### config.mk
export PLATFORM = ihp-sg13g2
export DESIGN_NAME = if_fetch_flat
export DESIGN_NICKNAME = d
export VERILOG_FILES = /design/src/rtl/if_fetch_if.sv /design/src/rtl/if_fetch.sv /design/src/flat_wrapper.sv
export SDC_FILE = /design/constraint.sdc
export NUM_CORES = 1
export LEC_CHECK = 0
export BUFFER_PORTS_ARGS = -buffer_cell sg13g2_buf_4
export CELL_PAD_IN_SITES_DETAIL_PLACEMENT = 0
export CELL_PAD_IN_SITES_GLOBAL_PLACEMENT = 1
export CORE_MARGIN = 25
export CORE_UTILIZATION = 42
export DETAILED_ROUTE_END_ITERATION = 8
export GPL_ROUTABILITY_DRIVEN = 0
export HOLD_SLACK_MARGIN = 0.1
export PLACE_DENSITY = 0.9
export SLEW_MARGIN = 0
export SYNTH_ARGS = -nofsm -noshare
export SYNTH_HDL_FRONTEND = slang
export SYNTH_SLANG_ARGS = --single-unit
### constraint.sdc
create_clock -name clk -period 3 [get_ports clk]
set_input_delay 0.3 -clock clk [delete_from_list [all_inputs] [get_ports clk]]
set_output_delay 0.3 -clock clk [all_outputs]
set_load 0.01 [all_outputs]
### src/rtl/if_fetch_if.sv
// Fetch-stage bus: hazard/redirect controls from the pipeline, the IROM
// address/data pair, and the IF/ID-facing instruction outputs.
interface if_fetch_if #(
  parameter int ADDR_W = 14
);
  logic              stall;
  logic              redirect;
  logic [31:0]       redirect_pc;
  logic [ADDR_W-1:0] irom_addr;
  logic [31:0]       irom_rdata;
  logic [31:0]       IF_inst;
  logic [31:0]       IF_pc;
  logic [31:0]       IF_pc4;
  logic              IF_valid;
  logic [31:0]       fetch_cnt;

  // Fetch stage side
  modport master (
    input  stall, redirect, redirect_pc, irom_rdata,
    output irom_addr, IF_inst, IF_pc, IF_pc4, IF_valid, fetch_cnt
  );

  // Pipeline / IROM side
  modport slave (
    output stall, redirect, redirect_pc, irom_rdata,
    input  irom_addr, IF_inst, IF_pc, IF_pc4, IF_valid, fetch_cnt
  );
endinterface

### src/rtl/if_fetch.sv
// Instruction-fetch stage: owns the fetch PC, drives a synchronous-read IROM,
// holds the presented instruction across stalls and inserts one bubble on
// redirect. Counts instructions accepted by IF/ID.
// Note: the bus interface must be instantiated with the same ADDR_W.
module if_fetch #(
  parameter logic [31:0] RESET_PC = 32'h0000_0000,
  parameter int          ADDR_W   = 14
) (
  input logic         clk,
  input logic         rst_n,   // asynchronous, active-high
  if_fetch_if.master  bus
);
  localparam logic [31:0] PC0 = RESET_PC & 32'hFFFF_FFFC;

  logic [31:0] pc_req;      // address currently on the IROM
  logic [31:0] resp_pc;     // PC of the data on irom_rdata
  logic        resp_valid;
  logic [31:0] hold_inst;   // instruction captured on stall entry
  logic        hold_v;
  logic [31:0] cnt;

  // PC / response / hold state; redirect beats stall beats advance
  always_ff @(posedge clk or posedge rst_n) begin
    if (rst_n) begin
      pc_req     <= PC0;
      resp_pc    <= '0;
      resp_valid <= 1'b0;
      hold_inst  <= '0;
      hold_v     <= 1'b0;
    end else if (bus.redirect) begin
      // data returning next cycle is wrong-path: drop it
      pc_req     <= bus.redirect_pc & 32'hFFFF_FFFC;
      resp_valid <= 1'b0;
      hold_v     <= 1'b0;
    end else if (bus.stall) begin
      // ROM keeps reading pc_req, so park the presented word once
      if (resp_valid && !hold_v) begin
        hold_inst <= bus.irom_rdata;
        hold_v    <= 1'b1;
      end
    end else begin
      resp_pc    <= pc_req;
      resp_valid <= 1'b1;
      pc_req     <= pc_req + 32'd4;
      hold_v     <= 1'b0;
    end
  end

  // Delivered-instruction counter, wraps naturally
  always_ff @(posedge clk or posedge rst_n) begin
    if (rst_n)
      cnt <= '0;
    else if (resp_valid && !bus.stall && !bus.redirect)
      cnt <= cnt + 32'd1;
  end

  assign bus.irom_addr = pc_req[ADDR_W+1:2];
  assign bus.IF_valid  = resp_valid;
  assign bus.IF_inst   = !resp_valid ? 32'd0 : (hold_v ? hold_inst : bus.irom_rdata);
  assign bus.IF_pc     = resp_valid ? resp_pc : 32'd0;
  assign bus.IF_pc4    = resp_valid ? resp_pc + 32'd4 : 32'd0;
  assign bus.fetch_cnt = cnt;
endmodule

### src/flat_wrapper.sv
// flat-port wrapper written by rule: the top's interface ports become plain ports
module if_fetch_flat 
#(
  parameter logic [31:0] RESET_PC = 32'h0000_0000,
  parameter int          ADDR_W   = 14
)
  (clk, rst_n, bus_stall, bus_redirect, bus_redirect_pc, bus_irom_rdata, bus_irom_addr, bus_IF_inst, bus_IF_pc, bus_IF_pc4, bus_IF_valid, bus_fetch_cnt);
  if_fetch_if #(.ADDR_W(ADDR_W)) bus_i ();
  input logic clk;
  input logic rst_n;
  input wire logic [$bits(bus_i.stall)-1:0] bus_stall;
  input wire logic [$bits(bus_i.redirect)-1:0] bus_redirect;
  input wire logic [$bits(bus_i.redirect_pc)-1:0] bus_redirect_pc;
  input wire logic [$bits(bus_i.irom_rdata)-1:0] bus_irom_rdata;
  output wire logic [$bits(bus_i.irom_addr)-1:0] bus_irom_addr;
  output wire logic [$bits(bus_i.IF_inst)-1:0] bus_IF_inst;
  output wire logic [$bits(bus_i.IF_pc)-1:0] bus_IF_pc;
  output wire logic [$bits(bus_i.IF_pc4)-1:0] bus_IF_pc4;
  output wire logic [$bits(bus_i.IF_valid)-1:0] bus_IF_valid;
  output wire logic [$bits(bus_i.fetch_cnt)-1:0] bus_fetch_cnt;
  assign bus_i.stall = bus_stall;
  assign bus_i.redirect = bus_redirect;
  assign bus_i.redirect_pc = bus_redirect_pc;
  assign bus_i.irom_rdata = bus_irom_rdata;
  assign bus_irom_addr = bus_i.irom_addr;
  assign bus_IF_inst = bus_i.IF_inst;
  assign bus_IF_pc = bus_i.IF_pc;
  assign bus_IF_pc4 = bus_i.IF_pc4;
  assign bus_IF_valid = bus_i.IF_valid;
  assign bus_fetch_cnt = bus_i.fetch_cnt;
  if_fetch #(.RESET_PC(RESET_PC), .ADDR_W(ADDR_W)) u_core (.clk(clk), .rst_n(rst_n), .bus(bus_i));
endmodule
-- Yosys cells after proc, flatten, opt, wreduce, memory -nomap -nowiden
Index checks and enable logic that the tools add are counted.
- input bits: 68
- word-level logic and storage cells: 32
- output and inout port bits: 143
- register bits after elaboration: 130
- bitwise operators: 2
- add/sub/neg operators: 3
- eq/ne operators: 2
- reductions and logical operators: 8
- multiplexer cells: 11
- operators with widths (kind ; count):
    2-to-1 mux 32 bit ; 6
    adder 32 x 3 -> 32 bit (second input constant) ; 2
    adder 32 x 1 -> 32 bit (second input constant) ; 1
    2-to-1 mux 1 bit ; 5
    logical AND 1 bit ; 3
    zero test 1 bit ; 3
    inequality test 3 x 1 -> 1 bit (second input constant) ; 1
    AND reduction 3 bit ; 1
    inequality test 2 x 1 -> 1 bit (second input constant) ; 1
    NOT 1 bit ; 2
    AND reduction 2 bit ; 1

-- Longest topological paths before layout
Gate-level depths: netlist of the first run.
- word-level depth: 5
- depth in mapped cells: 9

-- Least setup slack after synthesis of the first run
Ideal clock, no wire load.
- path type: register -> output
- from: register u_core.resp_pc[2]
- to: output bus_IF_pc4[26]
- setup slack: 1405 ps
- stages on the path, launching flop included: 9
- path buffers: 3
- required time: 2700 ps
- arrival time: 1295 ps
- cell sequence: dfrbpq_1 buf_8 and4_1 buf_8 nand3_1 buf_4 nor4_2 nor2b_1 mux2_1
- cells in the longest elaborated chain, start to end: 2
- ends and longest elaborated chain (element ; line ; source):
    from (decl) ; if_fetch.sv:16 ; logic [31:0] resp_pc;
    from (signal assigned) ; if_fetch.sv:42 ; resp_pc <= pc_req;
    adder 32 x 3 -> 32 bit ; if_fetch.sv:61 ; assign bus.IF_pc4 = resp_valid ? resp_pc + 32'd4 : 32'd0;
    2-to-1 mux 32 bit ; if_fetch.sv:61 ;
    to (decl) ; flat_wrapper.sv:18 ; output wire logic [$bits(bus_i.IF_pc4)-1:0] bus_IF_pc4;
No other way between the ends.

-- Worst setup path in the final report of the first run
- from: register u_core.resp_pc[2]
- to: output bus_IF_pc4[31]
The elaborated chain is that of the path after synthesis.

==> results of run 1 <==
## worst max-delay path, stage by stage (launching register included)
cell and delay, ns:
dfrbpq_1 0.26, and4_1 0.28, nand3_1 0.33, nor4_2 0.25, buf_1 0.21, nand4_1 0.16, mux2_1 0.18, buf_4 0.10
## report_power, final
part           total [µW]  internal, µW  switching (µW)
Combinational         634           377             258
Clock                2200          1580             624
Sequential           2710          2560             147
## Yosys cell counts (all sizes together)
cell type  count
nor2b          3
tielo          1
nor3           8
nand3         36
and3           4
buf           69
nand2         93
o21ai         30
xor2          40
xnor2         41
and4          12
inv            8
mux2          70
nand2b        32
and2          37
dfrbpq       126
or4            2
nor4           6
nor2          41
a22oi          1
a21oi         33
nand4         22
## cells in the final DEF (no fill, tap or decap), types with 2 or more instances in the layout
| cell | count |
|---|---|
| buf_4 | 204 |
| dfrbpq_1 | 126 |
| nand2_1 | 93 |
| buf_1 | 70 |
| mux2_1 | 69 |
| nor2_1 | 41 |
| xnor2_1 | 41 |
| xor2_1 | 40 |
| and2_1 | 37 |
| nand3_1 | 36 |
| a21oi_1 | 33 |
| buf_8 | 33 |
| nand2b_1 | 32 |
| o21ai_1 | 30 |
| dlygate4sd3_1 | 30 |
| nand4_1 | 22 |
| buf_16 | 16 |
| and4_1 | 11 |
| inv_1 | 9 |
| nor3_1 | 7 |
| and3_1 | 4 |
| tielo | 4 |
| nor4_1 | 3 |
| nor4_2 | 3 |
| nor2b_1 | 3 |
| or4_1 | 2 |
## final timing paths
check                                               from                        to  depth (start not counted)
max in group asynchronous                          rst_n  u_core.bus.fetch_cnt[12]                          5
worst max-delay path                   u_core.resp_pc[2]            bus_IF_pc4[31]                          7
worst min register to register  u_core.bus.fetch_cnt[31]  u_core.bus.fetch_cnt[31]                          1
worst max register to register          u_core.pc_req[5]         u_core.pc_req[27]                          7
min in group asynchronous                          rst_n  u_core.bus.fetch_cnt[30]                          2
worst min-delay path                 bus_redirect_pc[28]         u_core.pc_req[28]                          3
## flip-flops by register name, summed over array words and instances (netlist names)
| register | count |
|---|---|
| u_core.hold_v | 1 |
| u_core.bus.IF_valid | 1 |
| u_core.resp_pc | 30 |
| u_core.pc_req | 30 |
| u_core.hold_inst | 32 |
| u_core.bus.fetch_cnt | 32 |
## metal layers
layer	wire length [µm]	share of wire, %
Metal2	15200	53
Metal3	13200	46
Metal4	339	1.2
Metal5	0	0
## area by class of cell
| cell class | count | area, µm² | area share [%] |
|---|---|---|---|
| Sequential cell | 126 | 6170 | 35.5 |
| Multi-Input combinational cell | 511 | 5660 | 32.5 |
| Timing Repair Buffer | 304 | 3960 | 22.8 |
| Clock buffer | 49 | 1500 | 8.66 |
| Inverter | 8 | 45.4 | 0.261 |
| Tie cell | 4 | 29.0 | 0.167 |
| Clock inverter | 2 | 10.9 | 0.0627 |
## what timing repair did
| item | CTS | global route |
|---|---|---|
| endpoints found under the hold margin | 27 | 3 |
| setup buffers | 0 | 0 |
| hold buffers | 27 | 3 |
## cells by family after synthesis
family / synth area share [%]
flops: 49.5
xor+xnor: 9.44
simple gates: 21.1
compound gates: 4.67
other cells: 0.0582
mux: 10.2
buf+inv: 5.02
## stage by stage
stage | worst slack (ns) | instances | hold WS, ns
after global routing | 0.370 | 1004 | 0.103
after detailed placement | 0.936 | 923 | 0.275
after global placement | 0.957 | 923 | 0.272
final | 0.564 | 1004 | 0.125
after floorplan | 0.337 | 718 | 0.281
after CTS | 0.528 | 1001 | 0.102
==> impl_metrics.csv, run 1 <==
group,metric,value,unit
logic_synthesis,yosysWarnings,1,
finish,fill_cells,1498,
clock_tree,post_cts_resized,0,
global_route,busiest_layer,"Metal2",
sta,post-route-period-util,81.2,%
die,pin_count,211,
global_route,grt_antenna_before_repair,0,
sta,finalClockSkew,0.00485,ns
critical_path,reg2reg_slack,1.28,ns
global_route,grt_usage,7.85,%
finish,n_antenna_cell,0,
logic_synthesis,netlist-cell-type-count,30,
critical_path,crit_required,2.70,ns
placed_design,io_buffers,204,
die,die_h,222,µm
hold_path,hp-class,"primary input to flip-flop",
logic_synthesis,synth_top_area_share,49.5,%
sta,relSlewSlack,83.3,%
pwr,leakagePower,0.891,µW
pwr,ir_drop,4.71,mV
global_route,grt_remaining_overflow,0,
run_status,outcome,"finished with violations",
finish,drive_gt1_share,25.9,%
die,dieArea,49400,µm²
finish,area_growth_syn_to_layout,39.4,%
logic_synthesis,syn_area_per_cell,17.4,µm²
finish,fin_nets,1072,
global_route,grt_max_degree,17,
logic_synthesis,synth_area,12500,µm²
die,core,29100,µm²
finish,final_util,59.6,%
placed_design,hpwl,22500,µm
critical_path,end_kind,"output pin",
clock_tree,clock_latency,0.37,ns
pwr,power_density,319,nW/µm²
clock_tree,clock-sinks,126,
die,taps,0,
die,initial_core_util,42.8,%
logic_synthesis,synth_top_cell_by_area,"dfrbpq_1",
detailed_routing,dr.pass1.iters,4,
sta,maxSlewViolCount,0,
placed_design,place_area,15400,µm²
die,rows,45,
detailed_routing,wl_per_cell,28.6,µm
detailed_routing,via_count,5639,
critical_path,start_kind,"flip-flop",
clock_tree,cts_tree,"built",
sta,fin_crit,2.44,ns
clock_tree,cts_root_buf,"buf_8",
sta,finalSetupTns,0,ns
detailed_routing,drc,0,
global_route,grt_pass1_vias,6029,
logic_synthesis,ys_seq_elements,126,
sta,max_freq,411,MHz
job,maxCapViolCount,0,
sta,setup_viol,0,
critical_path,path_class,"flip-flop to output pin",
die,die_w,222,µm
global_route,grt_pass1_wl,43400,µm
sta,finalHoldViolCount,0,
global_route,metal3_usage,12.8,%
logic_synthesis,ys_top_cells_by_area,"dfrbpq_1 (50%), mux2_1 (10%), nand2_1 (5.4%), xnor2_1 (4.8%), xor2_1 (4.7%)",
global_route,grt_use_metal2,19.3,%
sta,tightest_slew,0.418,ns
sta,drv_fanout,1,
logic_synthesis,synth_cells,715,
detailed_routing,vias_per_cell,5.62,
logic_synthesis,seq_area_frac_synth,49.5,%
clock_tree,numCtsBuffers,49,
clock_tree,path_clk_slew,0.02,ns
clock_tree,clock_path_buffers,3,
finish,stdcell_area,17400,µm²
clock_tree,cts.htree.levels,5,
critical_path,arrival,2.14,ns
pwr,power,5550,µW
detailed_routing,ant_nets,0,
critical_path,crit_fanout,8,
global_route,grt_use_metal4,0,%
detailed_routing,drt_iter0_markers,259,
sta,rsz0062_at_grt,"no",
run_status,failed_checks,"max-fanout violations",
detailed_routing,drt-total-wl,28700,µm
Note: power is estimated with default switching activity, not from simulation.
==> run 2, diff against run 1 <==
Clock period 3 ns to 2.3 ns, I/O delays scaled along.
==> run 2 against run 1 <==
The flow still finishes with violations (max-fanout violations). Routed wire length grew 2.8%. Flip-flop and latch count is the same. Critical path depth is the same. Non-clock buffer count up 33. Final cell count rose by 3.3%. Hold slack gained 0.019 ns. First-iteration DRC count is 4.6% lower. Sequential power grew 30%. Utilization rose by 1.9 points. Design area up 3.1%.
==> impl_metrics.csv, run 2 (synthesis results as in run 1) <==
group,metric,value,unit
run_status,outcome,"finished with violations",
run_status,failed_checks,"max-fanout violations",
global_route,grt_usage,8.03,%
job,maxCapViolCount,0,
global_route,grt_antenna_before_repair,0,
placed_design,placed_cells,924,
critical_path,arrival,1.90,ns
sta,finalHoldViolCount,0,
clock_tree,clock_latency,0.37,ns
die,rows,45,
clock_tree,cts_root_buf,"buf_8",
die,die_h,222,µm
finish,final_cell_mix,"buf_4 (204), dfrbpq_1 (126), nand2_1 (93), mux2_1 (69), buf_1 (65)",
pwr,ir_drop,3.61,mV
critical_path,cpPeakStageDelay,0.32,ns
critical_path,crit_fanout,7,
finish,area_growth_syn_to_layout,43.8,%
critical_path,crit_required,2.07,ns
clock_tree,clock-sinks,126,
detailed_routing,via_count,5764,
finish,n_antenna_cell,0,
detailed_routing,ant_nets,0,
global_route,grt_pass1_wl,44300,µm
critical_path,worst_r2r_endpoint,"u_core.pc_req[27]",
sta,finalSetupTns,0,ns
detailed_routing,drt_iter0_markers,247,
critical_path,start_kind,"flip-flop",
placed_design,hpwl,22500,µm
sta,max_freq,470,MHz
sta,fin_crit,2.13,ns
finish,layout_commonest_cell,"buf_4",
critical_path,end_kind,"output pin",
detailed_routing,vias_per_cell,5.56,
clock_tree,path_clk_slew,0.02,ns
pwr,leakagePower,0.874,µW
sta,relSlewSlack,83.6,%
clock_tree,post_cts_resized,0,
hold_path,hp-class,"primary input to async pin",
pwr,power_density,405,nW/µm²
finish,fin_nets,1105,
die,initial_core_util,42.8,%
die,pin_count,211,
die,taps,0,
clock_tree,cts_tree,"built",
global_route,grt_max_degree,17,
die,die_w,222,µm
die,dieArea,49400,µm²
finish,final_util,61.5,%
placed_design,io_buffers,204,
critical_path,cpMaxStageDelayCell,"nor4_2",
critical_path,r2r_start,"u_core.pc_req[5]",
finish,stdcell_count,1037,
clock_tree,clock_path_buffers,3,
critical_path,reg2reg_slack,0.71,ns
global_route,grt_remaining_overflow,0,
die,core,29100,µm²
detailed_routing,drt-total-wl,29600,µm
sta,setup_viol,0,
clock_tree,cts_setup_buffers,0,
clock_tree,cts.htree.levels,5,
critical_path,crit_chain,"and4_1 -> nand3_1 -> nor4_2 -> buf_1 -> nand2_1 -> mux2_1 -> buf_4",
clock_tree,numCtsBuffers,49,
finish,drive_gt1_share,25.7,%
sta,maxSlewViolCount,0,
global_route,grt_pass1_vias,6115,
sta,post-route-period-util,92.5,%
critical_path,path_class,"flip-flop to output pin",
sta,drv_fanout,1,
detailed_routing,wl_per_cell,28.5,µm
critical_path,r2r_cells,6,
detailed_routing,dr.pass1.iters,4,
sta,finalClockSkew,0.00500,ns
sta,rsz0062_at_grt,"no",
detailed_routing,drc,0,
sta,tightest_slew,0.410,ns
[run 2: stage by stage]
step	hold slack [ns]	worst slack (ns)	cell area (µm²)	total power, µW
detailed placement	0.278	0.504	15400	4350
CTS	0.112	0.0984	17900	7300
floorplan	0.281	0.758	12500	3950
global placement	0.271	0.478	15400	4340
finish	0.144	0.172	17900	7260
global route	0.130	0.0137	17900	7500
[run 2: layer usage]
metal	routed length (µm)	up-vias	global-route usage, %
Metal5	0	-	0
Metal4	377	0	0
Metal3	12900	56	12.6
Metal2	16200	2577	20.3
Metal1	-	3131	-
[run 2: how the worst max path moves through the flow]
| stage | start | end | slack, ns |
|---|---|---|---|
| floorplan | rst_n | u_core.bus.IF_valid | 0.76 |
| global placement | u_core.resp_pc[2] | bus_IF_pc4[27] | 0.48 |
| detailed placement | u_core.resp_pc[2] | bus_IF_pc4[24] | 0.50 |
| CTS | u_core.resp_pc[2] | bus_IF_pc4[27] | 0.1 |
| global route | u_core.resp_pc[2] | bus_IF_pc4[24] | 0.01 |
| finish | u_core.resp_pc[2] | bus_IF_pc4[27] | 0.17 |
[run 2: where the power goes]
group | switching [µW] | internal, µW
clock network | 803 | 2060
logic | 343 | 521
registers | 193 | 3340
total | 1340 | 5920
[run 2: cell type report]
class,count,area [µm²]
Clock inverter,2,10.9
Sequential cell,126,6170
Tie cell,4,29.0
Timing Repair Buffer,337,4500
Inverter,8,47.2
Fill cell,1432,11200
Multi-Input combinational cell,511,5660
Clock buffer,49,1500
[run 2: critical path, delay by kind of cell, from the launching register on]
family | cells | cell delay [ns]
and+or+nand+nor | 4 | 0.86
buffers and inverters | 2 | 0.27
DFF | 1 | 0.25
muxes | 1 | 0.15
[run 2: repair_timing]
item,4_1_cts,5_1_grt
endpoints found under the setup margin,0,3
endpoints found under the hold margin,62,0
hold buffers,62,0
==> run 3, diff against run 2 <==
==> constraint.sdc (replaced) <==
create_clock -name clk -period 2.3 [get_ports clk]
set_input_delay 0.345 -clock clk [delete_from_list [all_inputs] [get_ports clk]]
set_output_delay 0.345 -clock clk [all_outputs]
set_load 0.1 [all_outputs]
==> run 3 against run 2 <==
The flow still finishes with violations (max-fanout violations). Clock skew is 0.00056 ns higher. Flip-flop and latch count stayed put. Utilization is 3.4 points lower. Combinational power up 62%. Critical path type unchanged.
==> impl_metrics.csv, run 3 (synthesis results as in run 1) <==
group,metric,value,unit
run_status,outcome,"finished with violations",
run_status,failed_checks,"max-fanout violations",
global_route,busiest_layer,"Metal2",
finish,final_cell_mix,"buf_4 (203), dfrbpq_1 (125), nand2_1 (93), buf_1 (71), mux2_1 (69)",
sta,fin_crit,2.16,ns
clock_tree,cts.htree.levels,5,
pwr,p_sw_share,24.7,%
clock_tree,clock_path_buffers,3,
sta,layout_setup_ws,0.142,ns
pwr,leakagePower,0.904,µW
sta,relSlewSlack,82.6,%
sta,maxSlewViolCount,0,
pwr,power_density,461,nW/µm²
global_route,grt_remaining_overflow,0,
sta,rsz0062_at_grt,"no",
clock_tree,path_clk_slew,0.02,ns
global_route,grt_max_degree,17,
critical_path,crit_fanout,7,
global_route,grt_pass1_wl,42100,µm
die,initial_core_util,42.8,%
clock_tree,cts_root_buf,"buf_8",
placed_design,placed_cells,924,
sta,tightest_slew,0.436,ns
detailed_routing,ant_nets,0,
pwr,ir_drop,5.55,mV
global_route,grt_pass1_vias,5919,
finish,stdcell_count,978,
die,rows,45,
detailed_routing,wl_per_cell,28.5,µm
finish,area_growth_syn_to_layout,35.9,%
die,die_h,222,µm
placed_design,hpwl,22400,µm
clock_tree,cts_tree,"built",
detailed_routing,via_count,5522,
sta,setup_viol,0,
finish,layout_commonest_cell,"buf_4",
die,die_w,222,µm
sta,finalSetupTns,0,ns
die,taps,0,
finish,n_antenna_cell,0,
detailed_routing,dr.pass1.iters,4,
clock_tree,clock-sinks,126,
sta,finalClockSkew,0.00556,ns
placed_design,place_worst_setup_slack,0.383,ns
finish,fill_cells,1546,
critical_path,path_class,"flip-flop to output pin",
critical_path,start_kind,"flip-flop",
detailed_routing,drc,0,
critical_path,crit_required,1.96,ns
global_route,metal3_usage,12.4,%
global_route,grt_antenna_before_repair,0,
global_route,grt_use_metal2,18.5,%
critical_path,arrival,1.81,ns
finish,fin_nets,1046,
finish,drive_gt1_share,27.1,%
detailed_routing,drt_iter0_markers,208,
die,core,29100,µm²
pwr,power.share.sequential,45.3,%
sta,drv_fanout,1,
clock_tree,clock_latency,0.37,ns
detailed_routing,drt-total-wl,27900,µm
sta,post-route-period-util,93.8,%
pwr,comb_power_share,17.9,%
pwr,p_int,5880,µW
die,dieArea,49400,µm²
global_route,grt_usage,7.57,%
sta,finalHoldViolCount,0,
die,pin_count,211,
hold_path,hp-class,"primary input to flip-flop",
job,maxCapViolCount,0,
sta,max_freq,463,MHz
detailed_routing,vias_per_cell,5.65,
pwr,clkPwrFrac,36.8,%
placed_design,io_buffers,204,
pwr,p_switching,1930,µW
global_route,grt_use_metal4,0,%
pwr,power,7810,µW
clock_tree,numCtsBuffers,49,
critical_path,end_kind,"output pin",
==> run 3: cell count changes in the layout (fill, tap and decap cells not counted) <==
cell	previous run	this run
buf_1	65	71
buf_2	6	3
buf_4	204	203
buf_8	33	34
dfrbpq_1	126	125
dfrbpq_2	0	1
dlygate4sd3_1	62	0
==> run 3: per-stage QoR <==
| stage | util, % | hold WS [ns] | area [µm²] |
|---|---|---|---|
| after detailed placement | 52.8 | 0.272 | 15400 |
| after global placement | 52.8 | 0.272 | 15400 |
| after CTS | 58.0 | 0.122 | 16900 |
| after floorplan | - | 0.292 | 12500 |
| after global routing | 58.1 | 0.117 | 16900 |
| final | 58.1 | 0.144 | 16900 |
==> run 3: metal layers <==
metal / wire (µm) / share of wire [%]
Metal5: 0 / 0
Metal3: 12600 / 45
Metal2: 15000 / 54
Metal4: 186 / 0.67
==> run 3: final timing paths <==
path	from	cells past startpoint	slack [ns]	to
max	u_core.resp_pc[6]	8	0.14	bus_IF_pc4[24]
min	bus_redirect_pc[20]	3	0.14	u_core.pc_req[20]
max in group asynchronous	rst_n	5	1.39	u_core.pc_req[8]
max reg2reg	u_core.pc_req[5]	6	0.65	u_core.pc_req[27]
min reg2reg	u_core.bus.fetch_cnt[31]	1	0.28	u_core.bus.fetch_cnt[31]
min in group asynchronous	rst_n	2	0.23	u_core.bus.fetch_cnt[10]
==> run 3: layout make-up <==
class                      count  area (µm²)  share of cell area, %
clock inverter                 2        10.9                 0.0643
inverter                       8        47.2                  0.279
tie                            4        29.0                  0.171
sequential                   126        6170                   36.5
multi-input combinational    511        5660                   33.4
clock buffer                  49        1500                   8.88
timing repair buffer         278        3510                   20.7
==> run 3: critical path, cell delays in order, from the launching register on <==
cell	delay [ns]
dfrbpq_1	0.25
and4_2	0.21
nand3_1	0.17
nor4_2	0.16
buf_2	0.14
buf_1	0.12
nand2_1	0.08
mux2_1	0.15
buf_4	0.16
==> run 3: power by group through the flow <==
stage | Sequential [µW] | Combinational (µW) | Clock [µW]
2_1_floorplan | 3590 | 964 | 0
3_3_place_gp | 3550 | 1400 | 0
3_5_place_dp | 3550 | 1410 | 0
4_1_cts | 3540 | 1410 | 2900
5_1_grt | 3570 | 1470 | 3020
6_report | 3530 | 1400 | 2870
==> run 3: repair_timing <==
item                       in CTS  in global routing
pin swaps                       1                  2
hold buffers                    0                  0
setup buffers                   0                  3
hold endpoints to repair        0                  0
setup endpoints to repair       3                  8
gates resized for setup         0                  2
